[config.mk]
export PLATFORM = asap7
export DESIGN_NAME = uart_tx_core
export DESIGN_NICKNAME = d
export VERILOG_FILES = /design/src/rtl/uart_pkg.sv /design/src/rtl/rise_detect.sv /design/src/rtl/uart_tx_core.sv
export SDC_FILE = /design/constraint.sdc
export NUM_CORES = 1
export LEC_CHECK = 0
export ABC_AREA = 1
export BUFFER_PORTS_ARGS = -buffer_cell BUFx2_ASAP7_75t_R
export CAP_MARGIN = 5
export CORE_ASPECT_RATIO = 0.5
export CORE_MARGIN = 1.5
export CORE_UTILIZATION = 49
export CORNER = WC
export CTS_CLUSTER_DIAMETER = 5
export CTS_CLUSTER_SIZE = 12
export DETAILED_ROUTE_END_ITERATION = 7
export PLACE_DENSITY_LB_ADDON = 0.3
export SETUP_SLACK_MARGIN = 10.0
export SKIP_LAST_GASP = 1
export SLEW_MARGIN = 20
export SYNTH_ARGS = -nofsm -noshare
export SYNTH_HDL_FRONTEND = slang
export SYNTH_HIERARCHICAL = 1
export SYNTH_MINIMUM_KEEP_SIZE = 0
export SYNTH_SLANG_ARGS = --single-unit
[constraint.sdc]
# times in ps, capacitances in fF
create_clock -name baud_clk -period 910 [get_ports baud_clk]
set_input_delay 136.5 -clock baud_clk [delete_from_list [all_inputs] [get_ports baud_clk]]
set_output_delay 136.5 -clock baud_clk [all_outputs]
set_load 10 [all_outputs]
[src/rtl/uart_pkg.sv]
// Shared types and helpers for the UART datapath (TX now, RX later).
package uart_pkg;

  typedef enum logic [2:0] {
    IDLE,
    SYNC,
    START,
    DATA,
    PARITY,
    STOP
  } tx_state_e;

  // baud_clk cycles per bit period (ratio of baud_clk to baud_clk_16 edges)
  localparam int OVERSAMPLE = 16;

  // Even parity is the XOR of the data bits; odd parity inverts it.
  // Callers zero-extend narrower words, which leaves the XOR unchanged.
  function automatic logic parity_bit(input logic [7:0] data, input logic odd);
    return (^data) ^ odd;
  endfunction

endpackage

[src/rtl/rise_detect.sv]
// One-register synchronous rising-edge detector. Produces a single-cycle
// pulse on the first baud_clk cycle where d is seen high after being low.
module rise_detect (
  input  logic baud_clk,
  input  logic reset,
  input  logic d,
  output logic pulse
);

  logic d_q;

  // Remember last cycle's level of d
  always_ff @(posedge baud_clk) begin
    // NOTE: sequential state uses non-blocking (<=) so every flop samples
    // pre-edge values regardless of block evaluation order.
    if (reset) begin
      d_q <= 1'b0;
    end else begin
      d_q <= d;
    end
  end

  assign pulse = d & ~d_q;

endmodule

[src/rtl/uart_tx_core.sv]
// UART transmit serializer: accepts a word on valid/ready and shifts out
// start, LSB-first data, optional parity and 1..2 stop bits, advancing one
// bit per rising edge of baud_clk_16.
module uart_tx_core
  import uart_pkg::*;
#(
  parameter int DATA_BITS  = 8,
  parameter int PARITY_EN  = 0,
  parameter int PARITY_ODD = 0,
  parameter int STOP_BITS  = 1
) (
  input  logic                 baud_clk,
  input  logic                 reset,
  input  logic                 baud_clk_16,
  input  logic [DATA_BITS-1:0] tx_data,
  input  logic                 tx_valid,
  output logic                 tx_ready,
  output logic                 tx_out,
  output logic                 tx_busy,
  output logic                 tx_done
);

  localparam int             BCW       = (DATA_BITS > 1) ? $clog2(DATA_BITS) : 1;
  localparam logic [BCW-1:0] BIT_LAST  = BCW'(DATA_BITS - 1);
  localparam logic           STOP_LAST = 1'(STOP_BITS - 1);

  tx_state_e            state_q,    state_d;
  logic [DATA_BITS-1:0] shreg_q,    shreg_d;
  logic [BCW-1:0]       bit_cnt_q,  bit_cnt_d;
  logic                 stop_cnt_q, stop_cnt_d;
  logic                 parity_q,   parity_d;
  logic                 tx_out_q,   tx_out_d;
  logic                 tx_done_q,  tx_done_d;
  logic                 bit_edge;

  rise_detect u_edge (
    .baud_clk (baud_clk),
    .reset    (reset),
    .d        (baud_clk_16),
    .pulse    (bit_edge)
  );

  // Next-state and next-output logic; nothing but the accept moves without a bit edge
  always_comb begin
    // NOTE: every variable gets its hold value first so no path leaves it
    // unassigned, which would otherwise infer a latch.
    state_d    = state_q;
    shreg_d    = shreg_q;
    bit_cnt_d  = bit_cnt_q;
    stop_cnt_d = stop_cnt_q;
    parity_d   = parity_q;
    tx_out_d   = tx_out_q;
    tx_done_d  = 1'b0;

    case (state_q)
      IDLE: begin
        tx_out_d = 1'b1;
        if (tx_valid && tx_ready) begin
          shreg_d  = tx_data;
          parity_d = parity_bit(8'(tx_data), PARITY_ODD != 0);
          state_d  = SYNC;
        end
      end
      SYNC: begin
        if (bit_edge) begin
          state_d  = START;
          tx_out_d = 1'b0;
        end
      end
      START: begin
        if (bit_edge) begin
          state_d   = DATA;
          tx_out_d  = shreg_q[0];
          bit_cnt_d = '0;
        end
      end
      DATA: begin
        if (bit_edge) begin
          if (bit_cnt_q != BIT_LAST) begin
            bit_cnt_d = bit_cnt_q + BCW'(1);
            shreg_d   = shreg_q >> 1;
            tx_out_d  = shreg_q[1];
          end else if (PARITY_EN != 0) begin
            state_d  = PARITY;
            tx_out_d = parity_q;
          end else begin
            state_d    = STOP;
            tx_out_d   = 1'b1;
            stop_cnt_d = 1'b0;
          end
        end
      end
      PARITY: begin
        if (bit_edge) begin
          state_d    = STOP;
          tx_out_d   = 1'b1;
          stop_cnt_d = 1'b0;
        end
      end
      STOP: begin
        if (bit_edge) begin
          if (stop_cnt_q == STOP_LAST) begin
            state_d   = IDLE;
            tx_done_d = 1'b1;
          end else begin
            stop_cnt_d = stop_cnt_q + 1'b1;
          end
        end
      end
      default: begin
        state_d  = IDLE;
        tx_out_d = 1'b1;
      end
    endcase
  end

  // FSM, datapath and registered outputs; reset aborts any frame in flight
  always_ff @(posedge baud_clk) begin
    if (reset) begin
      state_q    <= IDLE;
      shreg_q    <= '0;
      bit_cnt_q  <= '0;
      stop_cnt_q <= 1'b0;
      parity_q   <= 1'b0;
      tx_out_q   <= 1'b1;
      tx_done_q  <= 1'b0;
    end else begin
      state_q    <= state_d;
      shreg_q    <= shreg_d;
      bit_cnt_q  <= bit_cnt_d;
      stop_cnt_q <= stop_cnt_d;
      parity_q   <= parity_d;
      tx_out_q   <= tx_out_d;
      tx_done_q  <= tx_done_d;
    end
  end

  assign tx_ready = (state_q == IDLE);
  assign tx_busy  = (state_q != IDLE);
  assign tx_out   = tx_out_q;
  assign tx_done  = tx_done_q;

endmodule

[asap7_excerpts/config.mk]
# Some lines of asap7/config.mk
# A value set with ?= is a default, which the design's own settings replace.
export DONT_USE_CELLS          = *x1p*_ASAP7* *xp*_ASAP7*
export DONT_USE_CELLS          += SDF* ICG*
export IO_PLACER_H             ?= M4
export IO_PLACER_V             ?= M5
export PLACE_DENSITY ?= 0.60
export MIN_ROUTING_LAYER       ?= M2
export MIN_CLK_ROUTING_LAYER   ?= M4
export MAX_ROUTING_LAYER       ?= M7
[asap7_excerpts/tech.lef]
# Some lines of asap7/lef/asap7_tech_1x_201209.lef
LAYER M2
  TYPE ROUTING ;
  DIRECTION HORIZONTAL ;
  WIDTH 0.018 ;
  PITCH 0.045 0.036 ;
END M2
LAYER M3
  TYPE ROUTING ;
  DIRECTION VERTICAL ;
  PITCH 0.036 ;
  WIDTH 0.018 ;
END M3
LAYER M4
  TYPE ROUTING ;
  DIRECTION HORIZONTAL ;
  PITCH 0.048 ;
  WIDTH 0.024 ;
END M4
LAYER M5
  TYPE ROUTING ;
  DIRECTION VERTICAL ;
  PITCH 0.048 ;
  WIDTH 0.024 ;
END M5
LAYER M6
  TYPE ROUTING ;
  DIRECTION HORIZONTAL ;
  PITCH 0.064 ;
  WIDTH 0.032 ;
END M6
LAYER M7
  TYPE ROUTING ;
  DIRECTION VERTICAL ;
  PITCH 0.064 ;
  WIDTH 0.032 ;
  TYPE ROUTING ;
  DIRECTION VERTICAL ;
END M7
# Some lines of asap7/lef/asap7sc7p5t_28_R_1x_220121a.lef
SITE asap7sc7p5t
  CLASS CORE ;
  SIZE 0.054 BY 0.270 ;
END asap7sc7p5t
[asap7_excerpts/setRC.tcl]
# Some lines of asap7/setRC.tcl
# Resistance in kohm and capacitance in fF, per um of wire. Final timing uses extracted values instead.
set_layer_rc -layer M2 -resistance 4.62311E-02 -capacitance 1.84542E-01
set_layer_rc -layer M3 -resistance 3.63251E-02 -capacitance 1.53955E-01
set_layer_rc -layer M4 -resistance 2.03083E-02 -capacitance 1.89434E-01
set_layer_rc -layer M5 -resistance 1.93005E-02 -capacitance 1.71593E-01
set_layer_rc -layer M6 -resistance 1.18619E-02 -capacitance 1.76146E-01
set_layer_rc -layer M7 -resistance 1.25311E-02 -capacitance 1.47030E-01
set_wire_rc -signal -resistance 3.23151E-02 -capacitance 1.73323E-01
set_wire_rc -clock -resistance 5.13971E-02 -capacitance 1.44549E-01
[asap7_excerpts/cells.lib]
/* Excerpt of the cell library that the flow read, with its values unchanged. It holds, for a
   selection of cell families, the type with the most instances after synthesis (run 1). Some cells
   of the worst setup path after layout (run 1) are included. Some of that path's arcs have their
   delay table, with only the index points near the path's slews and loads. Units and nominal
   conditions, the same in each file, are given once. Everything else is left out. */
/* asap7/lib/NLDM/asap7sc7p5t_AO_RVT_SS_nldm_211120.lib.gz */
library (asap7sc7p5t_AO_RVT_SS_nldm_211120) {
  delay_model : table_lookup;
  capacitive_load_unit (1,ff);
  leakage_power_unit : "1pW";
  time_unit : "1ps";
  voltage_unit : "1V";
  nom_temperature : 100;
  nom_voltage : 0.63;
  operating_conditions (PVT_0P63V_100C) {
    process : 1;
    temperature : 100;
    voltage : 0.63;
  }
  lu_table_template (delay_template_7x7_x1) {
    variable_1 : input_net_transition;
    variable_2 : total_output_net_capacitance;
  }
  cell (AOI21x1_ASAP7_75t_R) {
    area : 0.11664;
    leakage_power () {
      value : 1808.77;
    }
    pin (Y) {
      direction : output;
      function : "(!A1 * !B) + (!A2 * !B)";
      timing () {
        related_pin : "A1";
        timing_sense : negative_unate;
        timing_type : combinational;
        cell_rise (delay_template_7x7_x1) {
          index_1 ("40, 80, 160");
          index_2 ("0.36, 0.72, 1.44, 2.88");
          values ( \
            "18.338, 21.5428, 27.2015, 37.0366", \
            "22.2582, 26.2221, 33.3225, 45.2268", \
            "27.0795, 32.3916, 41.392, 56.5063" \
          );
        }
      }
    }
    pin (A1) {
      direction : input;
      capacitance : 1.02945;
      rise_capacitance : 1.02081;
      fall_capacitance : 1.02945;
    }
    pin (A2) {
      direction : input;
      capacitance : 0.885352;
      rise_capacitance : 0.885352;
      fall_capacitance : 0.883103;
    }
    pin (B) {
      direction : input;
      capacitance : 1.06635;
      rise_capacitance : 1.06635;
      fall_capacitance : 1.06424;
    }
  }
}
/* asap7/lib/NLDM/asap7sc7p5t_INVBUF_RVT_SS_nldm_220122.lib.gz */
library (asap7sc7p5t_INVBUF_RVT_SS_nldm_211120) {
  lu_table_template (delay_template_7x7_x1) {
    variable_1 : input_net_transition;
    variable_2 : total_output_net_capacitance;
  }
  cell (INVx1_ASAP7_75t_R) {
    area : 0.04374;
    leakage_power () {
      value : 707.158;
    }
    pin (Y) {
      direction : output;
      function : "!A";
    }
    pin (A) {
      direction : input;
      capacitance : 0.578766;
      rise_capacitance : 0.578766;
      fall_capacitance : 0.578112;
    }
  }
  cell (INVx5_ASAP7_75t_R) {
    area : 0.10206;
    pin (Y) {
      direction : output;
      function : "!A";
      timing () {
        related_pin : "A";
        timing_sense : negative_unate;
        timing_type : combinational;
        cell_fall (delay_template_7x7_x1) {
          index_1 ("80, 160, 320");
          index_2 ("2.88, 5.76");
          values ( \
            "21.3861, 28.4184", \
            "28.6579, 38.5267", \
            "38.0142, 52.1485" \
          );
        }
      }
    }
    pin (A) {
      direction : input;
      capacitance : 2.69779;
      rise_capacitance : 2.69779;
      fall_capacitance : 2.69494;
    }
  }
}
/* asap7/lib/NLDM/asap7sc7p5t_OA_RVT_SS_nldm_211120.lib.gz */
library (asap7sc7p5t_OA_RVT_SS_nldm_211120) {
  cell (OAI21x1_ASAP7_75t_R) {
    area : 0.11664;
    leakage_power () {
      value : 1909.21;
    }
    pin (Y) {
      direction : output;
      function : "(!A1 * !A2) + (!B)";
    }
    pin (A1) {
      direction : input;
      capacitance : 1.02824;
      rise_capacitance : 1.02824;
      fall_capacitance : 1.01848;
    }
    pin (A2) {
      direction : input;
      capacitance : 0.874367;
      rise_capacitance : 0.874367;
      fall_capacitance : 0.872499;
    }
    pin (B) {
      direction : input;
      capacitance : 1.16756;
      rise_capacitance : 1.16664;
      fall_capacitance : 1.16756;
    }
  }
}
/* asap7/lib/NLDM/asap7sc7p5t_SIMPLE_RVT_SS_nldm_211120.lib.gz */
library (asap7sc7p5t_SIMPLE_RVT_SS_nldm_211120) {
  lu_table_template (delay_template_7x7_x1) {
    variable_1 : input_net_transition;
    variable_2 : total_output_net_capacitance;
  }
  cell (NAND3x1_ASAP7_75t_R) {
    area : 0.16038;
    pin (Y) {
      direction : output;
      function : "(!A) + (!B) + (!C)";
      timing () {
        related_pin : "A";
        timing_sense : negative_unate;
        timing_type : combinational;
        cell_fall (delay_template_7x7_x1) {
          index_1 ("160, 320");
          index_2 ("0.72, 1.44, 2.88");
          values ( \
            "26.8772, 35.8147, 50.0353", \
            "30.9103, 43.0095, 61.9817" \
          );
        }
      }
    }
    pin (A) {
      direction : input;
      capacitance : 1.2053;
      rise_capacitance : 1.2042;
      fall_capacitance : 1.2053;
    }
    pin (B) {
      direction : input;
      capacitance : 1.17111;
      rise_capacitance : 1.17111;
      fall_capacitance : 1.12726;
    }
    pin (C) {
      direction : input;
      capacitance : 1.11928;
      rise_capacitance : 1.11928;
      fall_capacitance : 1.06684;
    }
  }
  cell (NOR2x2_ASAP7_75t_R) {
    area : 0.1458;
    pin (Y) {
      direction : output;
      function : "(!A * !B)";
      timing () {
        related_pin : "B";
        timing_sense : negative_unate;
        timing_type : combinational;
        cell_fall (delay_template_7x7_x1) {
          index_1 ("40, 80, 160");
          index_2 ("2.88, 5.76, 11.52");
          values ( \
            "25.9905, 34.0992, 48.1849", \
            "35.3628, 46.5631, 63.4651", \
            "48.7032, 64.3616, 87.7314" \
          );
        }
      }
    }
    pin (A) {
      direction : input;
      capacitance : 1.81013;
      rise_capacitance : 1.75854;
      fall_capacitance : 1.81013;
    }
    pin (B) {
      direction : input;
      capacitance : 1.92722;
      rise_capacitance : 1.92722;
      fall_capacitance : 1.9247;
    }
  }
}
* Use of the excerpt's cells after synthesis (run 1)
** Instances and area
- OAI21x1 :: number 24, area 2.799 µm²
- INVx1 :: number 23, area 1.006 µm²
- AOI21x1 :: number 18, area 2.100 µm²
- NAND3x1 :: number 13, area 2.085 µm²
- NOR2x2 :: number 2, area 0.292 µm²
- INVx5 :: number 1, area 0.102 µm²
- other types (17) :: number 70, area 10.191 µm²
- total :: number 151, area 18.575 µm²

* Worst setup path after layout (run 1), arc by arc
Loads are pin plus wire capacitance. Wire resistance can move a delay away from a plain table lookup.
** Start of the path
- Path kind :: flip-flop to flip-flop
- Launch clock arrival :: 68.3 ps
** Arc by arc
- DFFHQNx1 :: arc CLK->QN, edge in and out rise->rise, wire delay to the input 0.0 ps, input slew 49.5 ps, load 7.60 fF, arc delay 136.9 ps
- NOR2x2 :: arc B->Y, edge in and out rise->fall, wire delay to the input 0.4 ps, input slew 126.1 ps, load 4.85 fF, arc delay 52.2 ps
- NAND2x2 :: arc B->Y, edge in and out fall->rise, wire delay to the input 0.5 ps, input slew 56.5 ps, load 19.80 fF, arc delay 89.3 ps
- INVx5 :: arc A->Y, edge in and out rise->fall, wire delay to the input 0.7 ps, input slew 164.3 ps, load 5.16 fF, arc delay 36.6 ps
- AOI22x1 :: arc B1->Y, edge in and out fall->rise, wire delay to the input 0.5 ps, input slew 44.2 ps, load 14.97 fF, arc delay 117.0 ps
- NAND3x1 :: arc A->Y, edge in and out rise->fall, wire delay to the input 3.5 ps, input slew 236.9 ps, load 1.26 fF, arc delay 36.6 ps
- AOI21x1 :: arc A1->Y, edge in and out fall->rise, wire delay to the input 0.2 ps, input slew 56.1 ps, load 0.72 fF, arc delay 23.4 ps
** At the end point
- Arrival :: 566.1 ps
- Data required time :: 955.8 ps
- Path slack :: 389.7 ps

==> flow_results.org, run 1 <==
** Status
- The run finished with clean final reports.

** Layout
- Leading cell type in the layout, fill and taps excluded :: OAI21x1_ASAP7_75t_R
- In the final layout, flip-flops and latches occupy ~5 µm².
- Cells fill between 50 and 60% of the core in the end.
- Area added between synthesis and finish :: 8.241%
- Cells with a size suffix above 1 make up 19.14% of the layout.
- Most frequent cells in the layout :: 24 x OAI21x1_ASAP7_75t_R, 23 x INVx1_ASAP7_75t_R, 18 x NAND2x1_ASAP7_75t_R, 18 x AOI21x1_ASAP7_75t_R, 18 x BUFx2_ASAP7_75t_R
- Final antenna diode count :: 0
- The net count of the finished layout is about 180.
- The finished cells cover 20.11 µm².
- Summing all multi-input logic gate instances after layout gives 11.42 µm².
- Counting the fill cells in the layout gives 187.
- Once layout is complete, the cells apart from fillers number 192.

** Setup path
- Last element of the critical path :: shreg_q[6]
- Cell at the slowest stage of the critical path :: DFFHQNx1_ASAP7_75t_R
- Worst reg2reg path startpoint :: state_q[1]
- Data on the critical path is required at its endpoint by 956 ps.
- Critical path peak fanout :: 19
- Measured in cells, the most critical reg-to-reg path has a length of 6.
- The worst setup path is launched from a register.
- The largest single stage delay on the critical path is 137 ps.
- Critical Path Sink Type :: register
- Setup slack on the worst reg-to-reg path comes out at 390 ps.
- The critical path goes through NOR2x2 > NAND2x2 > INVx5 > AOI22x1 > NAND3x1 > AOI21x1.
- Kind of critical path :: reg2reg
- At the worst endpoint, the arrival time is 566 ps.
- Startpoint of the most critical setup path :: state_q[1]
- In this run the critical register-to-register path is captured at shreg_q[6].

** Pwr
- VDD sags by at most 1337 µV.
- Sequential cell fraction of total power :: 29.7%
- In this run the power spent charging and discharging nets is 0.05053 mW.
- The clock network accounts for 12.3% of the total power.
- Combinational logic burns 58.0% of the power.
- The internal power of the cells totals 0.04820 mW.
- Of the total power, the share spent switching nets is 51.07%.
- Power spread over the standard cell area amounts to around 4900 nW/µm².
- The analysis attributes to cell leakage a power of 208.5 nW.

** Global route
- Global routing used 2.237% of the available M4 tracks.
- The number of global-route vias before repair is 1200.
- Global-route wire length before repair :: 529 µm
- Global routing consumed, on the M3 layer, 8.717% of the routing resources.
- Global routing used ~4.9% of the available tracks across all layers.
- Total grt overflow :: 0
- Entering global routing, the biggest net connects 20 pins.
- Global routing consumed, on the M2 layer, 10.99% of the routing resources.
- Highest-utilization routing layer at the global route stage :: M2

** CTS
- TritonCTS created 3 clock buffers.
- Clock latency on the worst-skew pair :: 69 ps
- Once the clock tree was built, the setup fixing pass inserted 0 buffers.
- Number of sinks on the clock net :: 17
- Count of hold buffers inserted by post-cts repair :: 0
- Gates resized during post-CTS repair numbered 0.
- In this run the number of H-tree levels came out at 1.
- Counting along the longest clock path gives a buffer depth of 2.
- Root Buffer Master :: BUFx2_ASAP7_75t_R
- Clock tree from TritonCTS :: done
- After clock tree synthesis, the clock-pin slew on the worst setup and hold paths is 50 ps.

** Placed design
- Area of placed instances :: 19.68 µm²
- Once placement completed, the tool counted placed cells totaling between 150 and 200.
- Count of input and output buffers :: 15
- At the end of routability-driven placement, the weighted congestion stood at 0.5449.
- Detailed placement ended at an HPWL of 235 µm.

** Detailed routing
- Before antenna repair, the detailed router went through 2 iterations.
- Average detailed-routed wire length per instance :: 1.578 µm
- The routed layout has 1231 vias.
- For this block, the initial DRC count from the detailed router was 27.
- Number of design rule violations left after detail routing :: 0
- Post-detailed-routing wire length :: 303 µm
- Final antenna-violating net count :: 0
- In the routed layout, each cell is associated on average with a via count of 6.411.

** Floorplanning
- Area of the die :: 86.09 µm²
- After floorplanning, the core was divided into 15 placement rows.
- After floorplanning, the core was sized to cover 35.21 µm².
- The floorplan step set the die height to ~7.4 µm.
- Measured along the x axis, the die boundary spans 11.71 µm.
- For this configuration, the core starts out at a cell density of between 50% and 60%.
- IO Count :: 16

** STA
- Setup repair after global routing missed its margin :: no
- Setup Skew :: around 5.1 ps
- Dividing the final minimum period by the clock period gives a little under three fifths.
- Time the final worst path needs with I/O delays and setup :: between 500 and 600 ps
- Maximum achievable frequency :: 1.922 GHz
- Setup violations remaining at the end of the flow were counted as 0.
- The hold violation count in the final report is 0.
- Headroom to the max-slew limit came out at 25.95%.
- Setup TNS after final layout :: 0 ps
- Least-Margin Pin Slew :: 237.0 ps
- The number of pins exceeding their max-slew limit in the final report is 0.

** Yosys
- Register bit count reported by yosys :: 17
- The share of the Yosys chip area taken by registers is 26.69%.
- Cell type with the largest total area after synthesis :: DFFHQNx1_ASAP7_75t_R
- Synthesis produced 151 cells.
- After synthesis, the mean cell area works out to 0.1230 µm².
- Total of warnings raised by yosys :: 33
- Summing the areas of all fa, ha and maj instances in the mapped netlist gives 0% of the synthesized area.
- After synthesis, the largest family of logic cells by area is simple AND/OR/NAND/NOR gates.
- Synthesized cell area :: 18.58 µm²
- The number of nets handed over by synthesis was 163.
- Compound-Gate Fraction of Synth Area :: approximately 30%
- Sorting the synthesized cells by area gives the leading types as DFFHQNx1_ASAP7_75t_R 27%, OAI21x1_ASAP7_75t_R 15%, AOI21x1_ASAP7_75t_R 11%.
- Count of unique library cells instantiated by Yosys :: 23
- In this run the biggest area consumer among cell types represents 26.69% of the synthesized area.
- After Yosys synthesis, XOR and XNOR cells account for 0% of the synthesized area.
- Simple-gate portion of the synthesized area :: 31.95%

** Min path
- The path class of the tightest hold or removal check is in2reg.

** Flow run
- Total of max-cap violations :: 0
==> worst max-delay path: cells and delay by family, from the launching register on <==
family,cells,cell delay (ps)
AOI/OAI and AO/OA,2,140
buffers and inverters,1,37
DFF,1,137
and+or+nand+nor,3,178
==> per-stage QoR <==
stage | power [mW] | hold WS [ps] | setup WS (ps)
final | 0.09894 | 86.81 | 389.7
after floorplan | 0.08486 | 94.23 | 500.5
after CTS | 0.09932 | 87.85 | 394.4
after global routing | 0.1030 | 85.61 | 373.7
after global placement | 0.08733 | 91.31 | 408.6
after detailed placement | 0.08767 | 93.31 | 400.5
==> layout make-up <==
| class | instances | share of cell area (%) |
|---|---|---|
| timing repair buffer | 15 | 5.439 |
| inverter | 27 | 6.672 |
| multi-input combinational | 99 | 56.78 |
| clock buffer | 4 | 2.103 |
| sequential | 17 | 24.66 |
| tap | 30 | 4.351 |
==> worst min path at each step <==
stage | startpoint | to | slack, ps | cells after the start
CTS | baud_clk_16 | u_edge/d_q | 88 | 3
detailed placement | tx_out | tx_out | 93 | 3
global placement | tx_out | tx_out | 91 | 3
global route | baud_clk_16 | u_edge/d_q | 86 | 3
finish | baud_clk_16 | u_edge/d_q | 87 | 3
floorplan | shreg_q[0] | shreg_q[0] | 94 | 3
==> power by group through the flow <==
stage	combinational, mW	sequential (mW)	clock, mW
finish	0.0574	0.0294	0.0122
global route	0.0603	0.0297	0.0129
CTS	0.0576	0.0294	0.0123
detailed placement	0.0575	0.0302	0
global placement	0.0572	0.0301	0
floorplan	0.0563	0.0286	0
==> metal layers <==
metal / up-vias / routed length (µm)
M1: 508 / -
M2: 645 / 128
M3: 64 / 130
M4: 14 / 33
M5: 0 / 10
M6: 0 / 0
M7: - / 0
==> state kept, by name (all words and copies together) (netlist names) <==
name        count
bit_cnt_q       3
shreg_q         8
state_q         3
tx_done         1
tx_out          1
u_edge/d_q      1
==> logic make-up (layout without fill, tap and decap cells) <==
group,count (synthesis),in the layout
flops,17,17
buf+inv,35,46
compound gates,48,48
simple gates,51,51
==> cells in the mapped netlist (all sizes together) <==
master and number:
INV 27, OAI21 24, NAND2 21, AOI21 18, DFFHQN 17, NAND3 13
NOR2 9, BUF 8, AO21 5, AND2 3, AND3 2, NOR3 2
AND5 1, AOI22 1
Note: power is estimated with default switching activity, not from simulation.
==> run 2, diff against run 1 <==
Clock period 910 ps to 420 ps, I/O delays scaled along.
==> run 2 against run 1 <==
  * Setup slack got worse by 360 ps
  * Largest cell class unchanged
  * Critical path depth increased by 3
  * Count of clock-buffer cells in the layout unchanged
  * Global-route usage decreased by 0.051 points
  * Clock skew increased by 1.9 ps
  * Utilization increased by 3.6 points
  * First-iteration DRC count unchanged
  * Maximum frequency increased by 34%
==> flow_results.org, run 2 (synthesis gave the netlist of run 1 again) <==
** Detailed routing
- After detailed routing, the number of remaining DRC violations is 0.
- After detailed routing, the total wire length is a little over 300 µm.
- Iteration-0 DRC count of the detailed router :: 27
- Dividing the detail-routed wire length by the instance count gives between 1.5 and 2 µm.
- The first detailed-routing pass ran for 2 iterations.
- The detail route stage leaves a number of antenna-violating nets equal to 0.
- Dividing the detail-routed via count by the number of cells gives 6.314.
- Total via count in the routed design :: 1288

** Global route
- The first global-routing pass estimated ~530 µm of wire.
- Summed over all layers, the global routing overflow is 0.
- Global routing used under 10% of the available tracks across all layers.
- Vias in the first global route :: 1201
- Entering global routing, the biggest net connects 19 pins.

** Setup path
- STA classifies the critical path startpoint as a register.
- For the worst setup path, the data arrival time is 437 ps.
- At the worst endpoint, the required time is 468 ps.
- Critical Path Sink Type :: register
- Along the worst path, the maximum fanout reaches 6.
- The critical path is of the reg2reg type.

** CTS
- Root Buffer Master :: BUFx2_ASAP7_75t_R
- Level count of the clock H-tree :: 1
- Inserted Clock Buffers :: 3
- Number of sinks on the clock net :: 17
- CTS clk-pin slew, worst paths :: ~55 ps
- CTS max path bufs :: 2
- Buffers inserted to repair hold after CTS numbered 0.
- Once the clock tree was built, the setup fixing pass inserted 3 buffers.
- Clock tree from TritonCTS :: done
- The number of gates resized after CTS was 0.
- Clock latency on the worst-skew pair :: about 70 ps

** STA
- Maximum achievable frequency :: 2.566 GHz
- Total setup violations reported at the end of the flow :: 0
- Least-Margin Pin Slew :: 187.2 ps
- Setup repair after global routing left no endpoint under its margin.
- Relative slew slack :: 41.50%
- Fin crit share :: 92.78%
- The number of pins exceeding their max-slew limit in the final report is 0.
- Setup TNS after final layout :: 0 ps
- Setup Skew :: 7.062 ps
- Time the final worst path needs with I/O delays and setup :: 389.7 ps
- Min setup slack post-route :: between 30 and 40 ps
- Hold Fails Final Rpt :: 0

** Layout
- The repair_antennas step left the layout with diodes totalling 0.
- Compared with the post-synthesis result, the final layout area differs by 15.07%.
- In the final layout, the share of cells above drive strength 1 is between 20% and 30%.
- Largest register by flop count :: shreg_q
- Post-route non-filler standard cell count :: 204
- Final Cell Area :: 21.37 µm²
- Leading cell type in the layout, fill and taps excluded :: BUFx2_ASAP7_75t_R
- Leaving out fill and tap cells, the most frequent cells in the layout are 25 x BUFx2_ASAP7_75t_R, 24 x OAI21x1_ASAP7_75t_R, 23 x INVx1_ASAP7_75t_R.
- Largest regs :: shreg_q: 8 flops, bit_cnt_q: 3 flops, state_q: 3 flops
- Largest register FFs :: 8
- Post-layout nets :: between 150 and 200

** Pwr
- Per report_power, the sequential group accounts for 25.6% of the total.
- Standby leakage power :: 235.4 nW
- The share of total power dissipated in combinational logic is 58.2%.
- Internal :: roughly 0.12 mW
- Pwr per Cell Area :: 11030 nW/µm²
- Switching power :: 0.1125 mW
- Clock power frac :: 16.1%
- Net switching is 47.68% of the power.
- IR Drop Worst-Case VDD :: ~3200 µV
- Total design power :: around 0.24 mW

** Floorplanning
- IO Count :: 16
- The die covers 86.09 µm².
- Starting density of the core :: between 50% and 60%
- Number of placement rows :: 15
- The floorplan step defined a core boundary enclosing between 30 and 40 µm².
- Vertical extent of the die :: 7.354 µm
- The die is 11.71 µm wide.

** Placed design
- Number of placed cells counting well taps :: between 150 and 200
- Once placement finished, the instance area stood at 20.34 µm².
- Final RePlAce weighted congestion :: 0.5485
- Count of input and output buffers :: 15
- DP Worst Slack :: about 30 ps
- Sum of net half-perimeters after detailed placement :: 240.4 µm

** Flow run
- Total of max-cap violations :: 0

** Status
- The run finished with clean final reports.

** Min path
- The path class of the tightest hold or removal check is in2reg.
==> run 2: cell types whose count changed in the layout (fill, tap and decap cells not counted), sizes merged <==
| cell | delta |
|---|---|
| BUF | +12 |
==> run 2: worst max-delay path, cell delays in order, from the launching register on <==
cell                  delay [ps]
DFFHQNx1_ASAP7_75t_R         102
BUFx3_ASAP7_75t_R             43
NOR2x2_ASAP7_75t_R            22
NAND2x2_ASAP7_75t_R           21
INVx5_ASAP7_75t_R             19
NAND2x2_ASAP7_75t_R           19
NAND2x2_ASAP7_75t_R           46
BUFx3_ASAP7_75t_R             53
NAND3x1_ASAP7_75t_R           20
AOI21x1_ASAP7_75t_R           20
==> run 2: final timing paths <==
| path | depth (start not counted) | from | slack [ps] | to |
|---|---|---|---|---|
| max | 9 | state_q[0] | 30 | shreg_q[4] |
| min | 3 | baud_clk_16 | 10 | u_edge/d_q |
| max reg2reg | 9 | state_q[0] | 30 | shreg_q[4] |
| min reg2reg | 3 | tx_out | 92 | tx_out |
==> run 2: power by group through the flow <==
stage	clock [mW]	combinational [mW]	sequential, mW
2_1_floorplan	0	0.122	0.0618
3_3_place_gp	0	0.130	0.0644
3_5_place_dp	0	0.131	0.0645
4_1_cts	0.0381	0.138	0.0606
5_1_grt	0.0392	0.144	0.0610
6_report	0.0380	0.137	0.0605
==> run 2: metal layers <==
metal  wire (µm)  GRT usage, %  share of wire (%)  vias up
M7             0             0                  0        -
M6             0             0                  0        0
M5            11         1.500                3.6        0
M4            32         2.237                 10        7
M3           136         9.101                 44       61
M2           127         10.50                 41      688
M1             -             -                  -      532
==> run 2: final cells by class <==
class	instances	area [µm²]
inverter	27	1.341
sequential	17	4.957
clock buffer	4	0.6561
fill	185	13.84
timing repair buffer	27	2.129
multi-input combinational	99	11.42
tap	30	0.8748
==> run 2: through the flow <==
| stage | hold slack, ps | utilization [%] |
|---|---|---|
| 2_1_floorplan | 55.97 | - |
| 3_3_place_gp | 92.77 | 57.76 |
| 3_5_place_dp | 92.55 | 57.76 |
| 4_1_cts | 10.02 | 60.50 |
| 5_1_grt | 8.150 | 60.70 |
| 6_report | 10.40 | 60.70 |
